**config.mk**
```make
export PLATFORM = ihp-sg13g2
export DESIGN_NAME = exu_flush_ctrl
export DESIGN_NICKNAME = d
export VERILOG_FILES = /design/src/rtl/exu_flush_ctrl.sv
export SDC_FILE = /design/constraint.sdc
export NUM_CORES = 1
export LEC_CHECK = 0
export BUFFER_PORTS_ARGS = -buffer_cell sg13g2_buf_2
export CORE_AREA = 18 18 81 84
export DETAILED_ROUTE_END_ITERATION = 6
export DIE_AREA = 0 0 99 102
export GPL_ROUTABILITY_DRIVEN = 0
export PLACE_DENSITY_LB_ADDON = 0.12
export REMOVE_ABC_BUFFERS = 1
export SLEW_MARGIN = 15
export SYNTH_ARGS = -nofsm -noshare
export SYNTH_HDL_FRONTEND = slang
export SYNTH_SLANG_ARGS = --single-unit
```
**constraint.sdc**
```tcl
create_clock -name hclk -period 2.16 [get_ports hclk]
set_input_delay 0.432 -clock hclk [delete_from_list [all_inputs] [get_ports hclk]]
set_output_delay 0.432 -clock hclk [all_outputs]
set_load 0.01 [all_outputs]
```
**src/rtl/exu_flush_ctrl.sv**
```systemverilog
// Flush-stall controller for the EXU: merges per-source stall requests into one
// slot counter that advances once per instruction slot on a chosen cycle phase.
module exu_flush_ctrl #(
  parameter int unsigned CNT_W        = 4,
  parameter int unsigned UPDATE_PHASE = 4,
  parameter int unsigned NUM_SRC      = 3,
  parameter int unsigned REQ_W        = 2,
  parameter int unsigned STAT_W       = 16,
  localparam int unsigned SRC_W       = (NUM_SRC > 1) ? $clog2(NUM_SRC) : 1
) (
  input  logic                     hclk,
  input  logic                     hrst,
  input  logic [CNT_W-1:0]         cycle_cnt,
  input  logic [NUM_SRC*REQ_W-1:0] flush_req,
  input  logic                     flush_kill,
  output logic                     flush_stall,
  output logic [REQ_W-1:0]         slots_left,
  output logic                     flush_done,
  output logic [SRC_W-1:0]         flush_src,
  output logic [STAT_W-1:0]        flush_cnt
);

  logic [REQ_W-1:0]  rem_q, rem_d;
  logic              flush_stall_q, flush_stall_d;
  logic              flush_done_q, flush_done_d;
  logic [SRC_W-1:0]  flush_src_q, flush_src_d;
  logic [STAT_W-1:0] flush_cnt_q, flush_cnt_d;

  logic [REQ_W-1:0]  max_req;
  logic [SRC_W-1:0]  win;
  logic [REQ_W-1:0]  dec;
  logic              update;
  logic              accept;

  // Arbitration: strict greater-than keeps the lowest index on ties.
  always_comb begin
    max_req = '0;
    win     = '0;
    for (int unsigned i = 0; i < NUM_SRC; i++) begin
      if (flush_req[i*REQ_W +: REQ_W] > max_req) begin
        max_req = flush_req[i*REQ_W +: REQ_W];
        win     = SRC_W'(i);
      end
    end
  end

  always_comb begin
    dec           = (rem_q != '0) ? rem_q - REQ_W'(1) : '0;
    update        = (cycle_cnt == CNT_W'(UPDATE_PHASE)) && !flush_kill;
    accept        = update && (max_req > dec);

    rem_d         = rem_q;
    flush_src_d   = flush_src_q;
    flush_cnt_d   = flush_cnt_q;

    if (flush_kill) begin
      rem_d = '0;
    end else if (update) begin
      if (accept) begin
        rem_d       = max_req;
        flush_src_d = win;
        if (flush_cnt_q != {STAT_W{1'b1}}) begin
          flush_cnt_d = flush_cnt_q + STAT_W'(1);
        end
      end else begin
        rem_d = dec;
      end
    end

    flush_stall_d = (rem_d != '0);
    // Natural end only; a same-edge re-accept keeps rem_d nonzero so no pulse.
    flush_done_d  = update && (rem_q != '0) && (rem_d == '0);
  end

  always_ff @(posedge hclk or posedge hrst) begin
    if (hrst) begin
      rem_q         <= '0;
      flush_stall_q <= 1'b0;
      flush_done_q  <= 1'b0;
      flush_src_q   <= '0;
      flush_cnt_q   <= '0;
    end else begin
      rem_q         <= rem_d;
      flush_stall_q <= flush_stall_d;
      flush_done_q  <= flush_done_d;
      flush_src_q   <= flush_src_d;
      flush_cnt_q   <= flush_cnt_d;
    end
  end

  assign flush_stall = flush_stall_q;
  assign slots_left  = rem_q;
  assign flush_done  = flush_done_q;
  assign flush_src   = flush_src_q;
  assign flush_cnt   = flush_cnt_q;

endmodule

```
After elaboration in Yosys (flattened, before gate mapping)
Cells that the tools add are included. Widths: inputs -> output; s select.

Reductions and logical operators: 10. Order comparisons: 4. Mux-type cells: 9. Equal/unequal tests: 2. Add/subtract/negate cells: 2. Bitwise operators: 1.

Operator list (count): $add 16x1->16 const B (1); $mux 2 (8); $ne 16x16->1 const B (1); $gt 2x2->1 (3); $eq 4x3->1 const B (1); $logic_and 1x1->1 (4); $reduce_and 4->1 (1); $reduce_bool 2->1 (2); $reduce_and 3->1 (1); $gt 2x1->1 const B (1); $logic_not 2->1 (1); $sub 2x1->2 const B (1); $logic_not 1->1 (1); $mux 1 (1); $not 1->1 (1).

Input bits: 13. Word-level logic and storage cells: 33. Register bits after elaboration: 22. Output and inout port bits: 22.

Depth between registers and ports, before layout
Gate-level depths: netlist (run 1).

Depth in word-level cells: 13. Mapped depth: 8. Depth with buffers taken out: 6.

Worst setup path after synthesis (run 1)
OpenSTA, ideal clock, no wires.

Path type: input -> register. Start point: input port flush_req[0]. End point: register flush_src_q[1] (netlist: flush_src[1]). Setup slack: 737 ps. Setup time: 122 ps. Data required time: 2038 ps. Buffers on the path: 2. Stages on the path: 7. Arrival time: 1301 ps. Path through: nor2b_1 -> o21ai_1 -> nand4_1 -> nand4_1 -> buf_2 -> buf_4 -> mux2_1.

Longest elaborated chain between the ends: 9. Elaborated cells on any way between the ends: 10. Classes of those cells: order compare: 4; mux: 4; reduce/logical: 2.

RTL lines: start, declared (RTL line 14) `input logic [NUM_SRC*REQ_W-1:0] flush_req,`; $gt 2x1->1 (RTL line 40) `if (flush_req[i*REQ_W +: REQ_W] > max_req) begin`; $mux 2 * (RTL line 40); $gt 2x2->1 (RTL line 40); $mux 2 * (RTL line 40); $gt 2x2->1 (RTL line 40); $mux 2 (RTL line 40); $gt 2x2->1 (RTL line 50) `accept = update && (max_req > dec);`; $logic_and 1x1->1 (RTL line 50); $reduce_and 3->1 (no line); end signal, assigned (RTL line 86) `flush_src_q <= flush_src_d;`; end, declared (RTL line 26) `logic [SRC_W-1:0] flush_src_q, flush_src_d;`.

Mark *: on every way between the ends. The rest lies on a longest branch, timed or not. A chain may end at the register's enable or synchronous reset.

Worst setup path in the final report (run 1)
Start point: input port flush_kill. End point: register flush_cnt_q[6] (netlist: flush_cnt[6]).

Longest elaborated chain between the ends: 4. Elaborated cells on any way between the ends: 5. Classes of those cells: bitwise: 1; reduce/logical: 4.

RTL lines: start, declared (RTL line 15) `input logic flush_kill,`; $logic_not 1->1 (RTL line 49) `update = (cycle_cnt == CNT_W'(UPDATE_PHASE)) && !flush_kill;`; $logic_and 1x1->1 (RTL line 49); $logic_and 1x1->1 (RTL line 50); $reduce_and 4->1 (no line) *; end signal, assigned (RTL line 87) `flush_cnt_q <= flush_cnt_d;`; end, declared (RTL line 27) `logic [STAT_W-1:0] flush_cnt_q, flush_cnt_d;`.

Marks and branches as above.

==> metrics.txt, run 1 <==
# TYPE chip_impl_metric gauge
chip_impl_metric{name="metal3RoutedLength",unit="um"} 1590
chip_impl_metric{name="cts_inserted_buffers",unit=""} 5
chip_impl_metric{name="synth.distinct_cells",unit=""} 23
chip_impl_metric{name="number_of_fillers_in_the_final_layout",unit=""} 204
chip_impl_metric{name="drt_iter0_drc",unit=""} 97
chip_impl_metric{name="metal4_wirelength",unit="um"} 84
chip_impl_metric{name="ant_cells",unit=""} 0
chip_impl_metric{name="cp.required",unit="ns"} 2.23
chip_impl_metric{name="critPathMaxFanout",unit=""} 8
chip_impl_info{name="layout_commonest_cell",value="buf_2"} 1
chip_impl_metric{name="reg2reg_depth",unit=""} 7
chip_impl_metric{name="design.die.area",unit="um^2"} 10100
chip_impl_metric{name="avgRoutedWirePerCell",unit="um"} 22.0
chip_impl_metric{name="die-width",unit="um"} 99
chip_impl_metric{name="antenna_found_initial",unit=""} 0
chip_impl_metric{name="clock-sinks",unit=""} 22
chip_impl_metric{name="post_cts_hold_buffer_count",unit=""} 0
chip_impl_metric{name="fp.dieH",unit="um"} 102
chip_impl_metric{name="totalWireLength",unit="um"} 3900
chip_impl_metric{name="cts_post_setup_buffers_inserted",unit=""} 0
chip_impl_metric{name="yosys_register_bits",unit=""} 22
chip_impl_metric{name="power.ir.vdd_worst",unit="mV"} 4.38
chip_impl_metric{name="final_antenna_violating_net_count",unit=""} 0
chip_impl_metric{name="grt_pass1_vias",unit=""} 1109
chip_impl_metric{name="post_cts_resize_count",unit=""} 0
chip_impl_metric{name="worst_pin_slew",unit="ns"} 0.284
chip_impl_metric{name="yosys_warnings",unit=""} 1
chip_impl_metric{name="globalRouteTotalUtil",unit="%"} 5.93
chip_impl_info{name="cts_tree",value="done"} 1
chip_impl_info{name="crit_path_end_kind",value="register"} 1
chip_impl_metric{name="setup_viol",unit=""} 0
chip_impl_metric{name="ff2ff_setup_slack",unit="ns"} 0.73
chip_impl_info{name="critical_path.endpoint",value="flush_cnt[6]"} 1
chip_impl_metric{name="finalMaxSlewViolations",unit=""} 0
chip_impl_metric{name="via_count",unit=""} 1018
chip_impl_metric{name="metal2Wirelength",unit="um"} 2220
chip_impl_metric{name="detailed_place_hpwl",unit="um"} 3140
chip_impl_metric{name="synth_area",unit="um^2"} 2170
chip_impl_metric{name="grt_overflow_total",unit=""} 0
chip_impl_metric{name="finClkSkew",unit="ns"} 0.00970
chip_impl_metric{name="drcViolationCount",unit=""} 0
chip_impl_metric{name="drt_first_pass_iters",unit=""} 4
chip_impl_info{name="worst_hold_path_type",value="register to register"} 1
chip_impl_info{name="worstReg2RegEnd",value="flush_cnt[6]"} 1
chip_impl_metric{name="fanout_violations",unit=""} 0
chip_impl_metric{name="place_inst",unit=""} 170
chip_impl_metric{name="avgSynthCellArea",unit="um^2"} 16.3
chip_impl_metric{name="final.min_clock_period",unit="ns"} 1.71
chip_impl_metric{name="cts_max_level",unit=""} 2
chip_impl_info{name="rsz0062_at_grt",value="no"} 1
chip_impl_metric{name="total_power",unit="uW"} 908
chip_impl_metric{name="grt_max_degree",unit=""} 9
chip_impl_metric{name="fmax",unit="MHz"} 585
chip_impl_metric{name="layout.cells.non_filler",unit=""} 177
chip_impl_metric{name="nets",unit=""} 190
chip_impl_info{name="startpoint_type_of_the_worst_setup_path",value="input pin"} 1
chip_impl_metric{name="max-clock-path-buffers",unit=""} 2
chip_impl_metric{name="remaining_max_slew_budget_at_the_tightest_pin",unit="%"} 88.7
chip_impl_metric{name="clk_pin_slew_worst_paths",unit="ns"} 0.07
chip_impl_info{name="critical_path_source",value="flush_kill"} 1
chip_impl_metric{name="drive_gt1_share",unit="%"} 24.3
chip_impl_info{name="crit_type",value="input pin to register"} 1
chip_impl_metric{name="p_per_area",unit="nW/um^2"} 356
chip_impl_metric{name="port_buffers",unit=""} 34
chip_impl_metric{name="synth-seq-area-share",unit="%"} 49.6
chip_impl_metric{name="number_of_maximum_capacitance_constraint_violations",unit=""} 0
chip_impl_info{name="rr_startpoint",value="slots_left[1]"} 1
chip_impl_metric{name="clk_latency",unit="ns"} 0.20
chip_impl_metric{name="core_region_area",unit="um^2"} 4010
chip_impl_metric{name="timing.critical_path.arrival",unit="ns"} 1.78
chip_impl_metric{name="num_tap_cells",unit=""} 0
chip_impl_metric{name="initial_core_util",unit="%"} 54.2
chip_impl_info{name="result_of_the_run",value="finished clean"} 1
chip_impl_info{name="synth_ff_type",value="dfrbpq_1"} 1
chip_impl_metric{name="final-hold-violation-count",unit=""} 0
chip_impl_info{name="most-common-layout-cells",value="39 x buf_2, 22 x dfrbpq_1, 16 x inv_1"} 1
chip_impl_metric{name="synthToLayoutAreaGrowth",unit="%"} 17.4
chip_impl_metric{name="io-pin-count",unit=""} 35
chip_impl_metric{name="setup-tns-final",unit="ns"} 0
chip_impl_metric{name="p_leak",unit="nW"} 104
chip_impl_metric{name="fp-row-count",unit=""} 17
chip_impl_metric{name="final_min_period_over_clock_period",unit="%"} 79.1
chip_impl_metric{name="detail_route.vias_per_cell",unit=""} 5.75
chip_impl_info{name="clock-root-buffer",value="buf_2"} 1
chip_impl_metric{name="wire_length_of_the_first_global_routing_pass",unit="um"} 6630
chip_impl_metric{name="post_synth_inst_count",unit=""} 133
-- flip-flops by register name, indices dropped and copies added (netlist names) --
signal / flops
flush_done: 1
flush_cnt: 16
flush_src: 2
slots_left: 2
flush_stall: 1
-- critical path, cell delays in order --
cell	delay (ns)
buf_2	0.08
nor4_2	0.16
and2_1	0.17
nand4_1	0.29
buf_1	0.18
buf_1	0.15
nor4_1	0.16
xor2_1	0.16
-- cells by family after synthesis --
kind of cell              synth area share [%]
muxes                                     5.01
xor gates and xnor gates                  6.68
buffers and inverters                     4.59
DFF                                       49.6
AOI/OAI and AO/OA                         7.43
and+or+nand+nor                           26.7
-- area by class of cell --
cell class | instances | area [um^2] | share of cell area (%)
flip-flops and latches | 22 | 1080 | 42.2
multi-input cells | 95 | 996 | 39.0
repair buffers | 39 | 345 | 13.5
inverters | 14 | 76.2 | 2.99
clock buffers | 5 | 45.4 | 1.78
clock inverters | 2 | 10.9 | 0.427
-- routing by layer --
layer | vias up | part of all wire, % | global-route usage [%]
Metal5 | - | 0 | 0
Metal4 | 0 | 2.2 | 0.282
Metal3 | 19 | 41 | 8.96
Metal2 | 439 | 57 | 15.1
Metal1 | 560 | - | -
-- worst min path at each step --
stage / start / end / depth (start not counted)
after detailed placement: flush_cnt[7] / flush_cnt[7] / 1
after global placement: flush_cnt[6] / flush_cnt[6] / 1
after global routing: flush_cnt[9] / flush_cnt[9] / 1
final: flush_cnt[7] / flush_cnt[7] / 1
after floorplan: flush_cnt[6] / flush_cnt[6] / 1
after CTS: flush_cnt[7] / flush_cnt[7] / 1
-- where the power goes --
part / total, mW / internal, mW / switching, mW
Combinational: 0.139 / 0.0640 / 0.0752
Clock: 0.135 / 0.0491 / 0.0860
Sequential: 0.634 / 0.607 / 0.0267
-- cell usage after synthesis, types with 2 or more instances --
cell | number | area, um^2
dfrbpq_1 | 22 | 1080
nand3_1 | 2 | 18.1
o21ai_1 | 7 | 63.5
xor2_1 | 5 | 72.6
nor2b_1 | 2 | 18.1
nand2_1 | 11 | 79.8
nand2b_1 | 2 | 18.1
inv_1 | 14 | 76.2
nor3_2 | 2 | 32.7
mux2_1 | 6 | 109
nor2_1 | 9 | 65.3
and2_1 | 5 | 45.4
xnor2_1 | 5 | 72.6
or2_1 | 2 | 18.1
nand4_1 | 8 | 87.1
a21o_1 | 2 | 25.4
nor3_1 | 11 | 99.8
a21oi_1 | 8 | 72.6
nor4_1 | 6 | 65.3
-- through the flow --
step | setup WS, ns | instance area [um^2] | hold WS (ns) | util (%)
after floorplan | 0.407 | 2150 | 0.290 | -
after global placement | 0.351 | 2490 | 0.277 | 62.2
after detailed placement | 0.236 | 2490 | 0.293 | 62.2
after CTS | 0.448 | 2550 | 0.318 | 63.6
after global routing | 0.313 | 2550 | 0.338 | 63.6
final | 0.451 | 2550 | 0.315 | 63.6
(Power assumes the default switching activity.)
==> inputs of run 2 (changes only) <==
- ABC_AREA: default -> 1
- CORE_AREA: 18 18 81 84 -> default
- CORE_UTILIZATION: default -> 52
- DIE_AREA: 0 0 99 102 -> default
- clock period: 2.16 -> 1.8 ns (I/O delays scaled with it)
==> run 2 against run 1 <==
  * Routed wire length is 8.9% lower
  * Non-clock buffer count is 4 higher
  * Via count is 8.9% lower
  * Worst setup slack worse by 0.22 ns
  * Worst hold slack worse by 0.019 ns
  * Flip-flop and latch count stayed put
  * Combinational power is 6% higher
==> metrics.txt, run 2 <==
# TYPE chip_impl_metric gauge
chip_impl_info{name="result_of_the_run",value="finished clean"} 1
chip_impl_metric{name="core_region_area",unit="um^2"} 3770
chip_impl_metric{name="grt_overflow_total",unit=""} 0
chip_impl_metric{name="non_filler_cell_area_final",unit="um^2"} 2440
chip_impl_metric{name="post-route-util",unit="%"} 64.6
chip_impl_metric{name="drt_first_pass_iters",unit=""} 4
chip_impl_metric{name="clock-sinks",unit=""} 22
chip_impl_metric{name="grt_pass1_vias",unit=""} 890
chip_impl_metric{name="power.ir.vdd_worst",unit="mV"} 8.24
chip_impl_metric{name="port_buffers",unit=""} 34
chip_impl_metric{name="final.min_clock_period",unit="ns"} 1.57
chip_impl_metric{name="via_count",unit=""} 927
chip_impl_metric{name="grt_max_degree",unit=""} 9
chip_impl_metric{name="post_cts_resize_count",unit=""} 0
chip_impl_metric{name="post_synth_inst_count",unit=""} 132
chip_impl_info{name="most-common-layout-cells",value="40 x buf_2, 22 x dfrbpq_1, 20 x inv_1, 20 x nor2_1, 20 x nand2_1"} 1
chip_impl_metric{name="setup_viol",unit=""} 0
chip_impl_metric{name="drive_gt1_share",unit="%"} 24.4
chip_impl_info{name="hold_start",value="flush_kill"} 1
chip_impl_metric{name="final_antenna_violating_net_count",unit=""} 0
chip_impl_metric{name="pre_cts_slack",unit="ns"} 0.0978
chip_impl_metric{name="p_sw_share",unit="%"} 20.0
chip_impl_metric{name="reg2reg_depth",unit=""} 10
chip_impl_metric{name="cp.required",unit="ns"} 1.87
chip_impl_metric{name="die-width",unit="um"} 97.7
chip_impl_metric{name="post-synth-top-area-fraction",unit="%"} 52.8
chip_impl_metric{name="p_per_area",unit="nW/um^2"} 431
chip_impl_info{name="rr_startpoint",value="flush_cnt[0]"} 1
chip_impl_metric{name="finalWorstSetupSlack",unit="ns"} 0.234
chip_impl_metric{name="critPathMaxFanout",unit=""} 7
chip_impl_metric{name="timing.critical_path.arrival",unit="ns"} 1.64
chip_impl_metric{name="cts_max_level",unit=""} 2
chip_impl_metric{name="synth_area",unit="um^2"} 2040
chip_impl_metric{name="layout.cells.non_filler",unit=""} 180
chip_impl_metric{name="largest_register_ffs",unit=""} 16
chip_impl_metric{name="io-pin-count",unit=""} 35
chip_impl_metric{name="hold_depth",unit=""} 2
chip_impl_metric{name="clk_pin_slew_worst_paths",unit="ns"} 0.07
chip_impl_info{name="worst_hold_path_type",value="input pin to register"} 1
chip_impl_metric{name="total_power",unit="mW"} 1.05
chip_impl_metric{name="fmax",unit="MHz"} 638
chip_impl_metric{name="drcViolationCount",unit=""} 0
chip_impl_info{name="rsz0062_at_grt",value="no"} 1
chip_impl_metric{name="antenna_found_initial",unit=""} 0
chip_impl_metric{name="ff2ff_setup_slack",unit="ns"} 0.23
chip_impl_metric{name="ant_cells",unit=""} 0
chip_impl_info{name="crit_type",value="register to register"} 1
chip_impl_metric{name="design.die.area",unit="um^2"} 9540
chip_impl_info{name="synthMostInstantiatedCell",value="dfrbpq_1"} 1
chip_impl_metric{name="area_post_placement",unit="um^2"} 2350
chip_impl_metric{name="final-hold-violation-count",unit=""} 0
chip_impl_metric{name="power.clock.fraction",unit="%"} 15.4
chip_impl_metric{name="synth-seq-area-share",unit="%"} 52.8
chip_impl_info{name="min_delay_worst_endpoint",value="slots_left[1]"} 1
chip_impl_metric{name="detail_route.vias_per_cell",unit=""} 5.15
chip_impl_info{name="synth_ff_type",value="dfrbpq_1"} 1
chip_impl_metric{name="yosys_warnings",unit=""} 1
chip_impl_info{name="cts_tree",value="done"} 1
chip_impl_metric{name="nets",unit=""} 193
chip_impl_metric{name="cts_inserted_buffers",unit=""} 5
chip_impl_info{name="synth_area_leader_cell",value="dfrbpq_1"} 1
chip_impl_metric{name="avgSynthCellArea",unit="um^2"} 15.5
chip_impl_metric{name="comb_power_share",unit="%"} 14.1
chip_impl_metric{name="yosys_register_bits",unit=""} 22
chip_impl_metric{name="switchingPower",unit="uW"} 210
chip_impl_metric{name="totalWireLength",unit="um"} 3550
chip_impl_metric{name="num_tap_cells",unit=""} 0
chip_impl_info{name="synth_common_cells",value="22 x dfrbpq_1, 20 x nand2_1, 20 x nor2_1"} 1
chip_impl_metric{name="fp.dieH",unit="um"} 97.7
chip_impl_metric{name="detailed_place_hpwl",unit="um"} 2970
chip_impl_metric{name="clk_latency",unit="ns"} 0.20
chip_impl_metric{name="number_of_maximum_capacitance_constraint_violations",unit=""} 0
chip_impl_metric{name="final_min_period_over_clock_period",unit="%"} 87.0
chip_impl_metric{name="setup-tns-final",unit="ns"} 0
chip_impl_metric{name="wire_length_of_the_first_global_routing_pass",unit="um"} 5880
chip_impl_info{name="startpoint_type_of_the_worst_setup_path",value="register"} 1
chip_impl_metric{name="fanout_violations",unit=""} 0
chip_impl_metric{name="internal_power",unit="uW"} 840
chip_impl_metric{name="drt_iter0_drc",unit=""} 30
chip_impl_metric{name="p_seq_share",unit="%"} 70.5
chip_impl_metric{name="remaining_max_slew_budget_at_the_tightest_pin",unit="%"} 91.1
chip_impl_metric{name="place_inst",unit=""} 169
chip_impl_metric{name="fin_worst_hold_slack",unit="ns"} 0.296
chip_impl_metric{name="avgRoutedWirePerCell",unit="um"} 19.7
chip_impl_metric{name="initial_core_util",unit="%"} 54.1
chip_impl_metric{name="p_leak",unit="nW"} 95.2
chip_impl_info{name="synth.top_cells.by_area",value="dfrbpq_1 53%, nand2_1 7.1%, nor2_1 7.1%"} 1
chip_impl_metric{name="synth.distinct_cells",unit=""} 21
chip_impl_metric{name="globalRouteTotalUtil",unit="%"} 5.75
chip_impl_metric{name="finalMaxSlewViolations",unit=""} 0
chip_impl_metric{name="worst_pin_slew",unit="ns"} 0.223
chip_impl_info{name="worstReg2RegEnd",value="flush_cnt[1]"} 1
chip_impl_metric{name="synthToLayoutAreaGrowth",unit="%"} 19.3
chip_impl_info{name="layout_commonest_cell",value="buf_2"} 1
chip_impl_info{name="clock-root-buffer",value="buf_2"} 1
chip_impl_metric{name="fp-row-count",unit=""} 16
chip_impl_info{name="crit_path_end_kind",value="register"} 1
chip_impl_metric{name="finClkSkew",unit="ns"} 0.0116
chip_impl_metric{name="max-clock-path-buffers",unit=""} 2
[run 2: cell types whose count changed after synthesis, sizes merged, moves of 4 or more]
cell | before | now
inv | 14 | 19
and2 | 5 | 0
mux2 | 6 | 0
nor3 | 13 | 3
o21ai | 7 | 11
nand4 | 8 | 3
nand2 | 12 | 21
nor4 | 7 | 0
nor2 | 9 | 20
[run 2: worst max-delay path, cell delays in order, from the launching register on]
cell	delay, ns
dfrbpq_1	0.24
nand2_2	0.08
nor3_2	0.10
nand4_1	0.22
nor3_2	0.14
nand3_1	0.14
o21ai_1	0.12
buf_2	0.13
buf_1	0.13
nand2_1	0.07
o21ai_1	0.05
[run 2: final cells by class]
cell class                      instances  area, um^2
Sequential cell                        22        1080
Timing Repair Buffer                   43         376
Fill cell                             198        1340
Clock buffer                            5        45.4
Clock inverter                          2        10.9
Multi-Input combinational cell         89         822
Inverter                               19         105
[run 2: repair_timing]
item                       4_1_cts  5_1_grt
setup buffers                    0        4
setup endpoints to repair        0        9
hold buffers                     0        0
[run 2: logic make-up after synthesis]
logic type / after synthesis / share of synthesized area, %
xor+xnor: 10 / 7.10
simple gates: 61 / 25.0
buf+inv: 21 / 7.02
compound gates: 18 / 8.17
flops: 22 / 52.8
[run 2: how the worst max path moves through the flow]
| stage | startpoint | to | slack (ns) | cells past startpoint |
|---|---|---|---|---|
| 2_1_floorplan | flush_cnt[0] | flush_cnt[11] | 0.21 | 8 |
| 3_3_place_gp | flush_cnt[0] | flush_cnt[10] | 0.15 | 10 |
| 3_5_place_dp | flush_cnt[0] | flush_cnt[1] | 0.1 | 9 |
| 4_1_cts | flush_cnt[0] | flush_cnt[1] | 0.07 | 9 |
| 5_1_grt | flush_cnt[1] | flush_cnt[1] | 0.07 | 10 |
| 6_report | flush_cnt[0] | flush_cnt[1] | 0.23 | 10 |
[run 2: metal layers]
layer	routed length, um	track usage (%)	share of wire, %
Metal3	1390	8.28	39
Metal4	43	0	1.2
Metal2	2120	15.7	60
Metal5	0	0	0
[run 2: power groups by stage]
| stage | sequential [mW] | clock, mW | combinational (mW) |
|---|---|---|---|
| 6_report | 0.740 | 0.162 | 0.148 |
| 5_1_grt | 0.744 | 0.188 | 0.167 |
| 3_3_place_gp | 0.750 | 0 | 0.144 |
| 3_5_place_dp | 0.754 | 0 | 0.151 |
| 2_1_floorplan | 0.760 | 0 | 0.0711 |
| 4_1_cts | 0.741 | 0.169 | 0.152 |
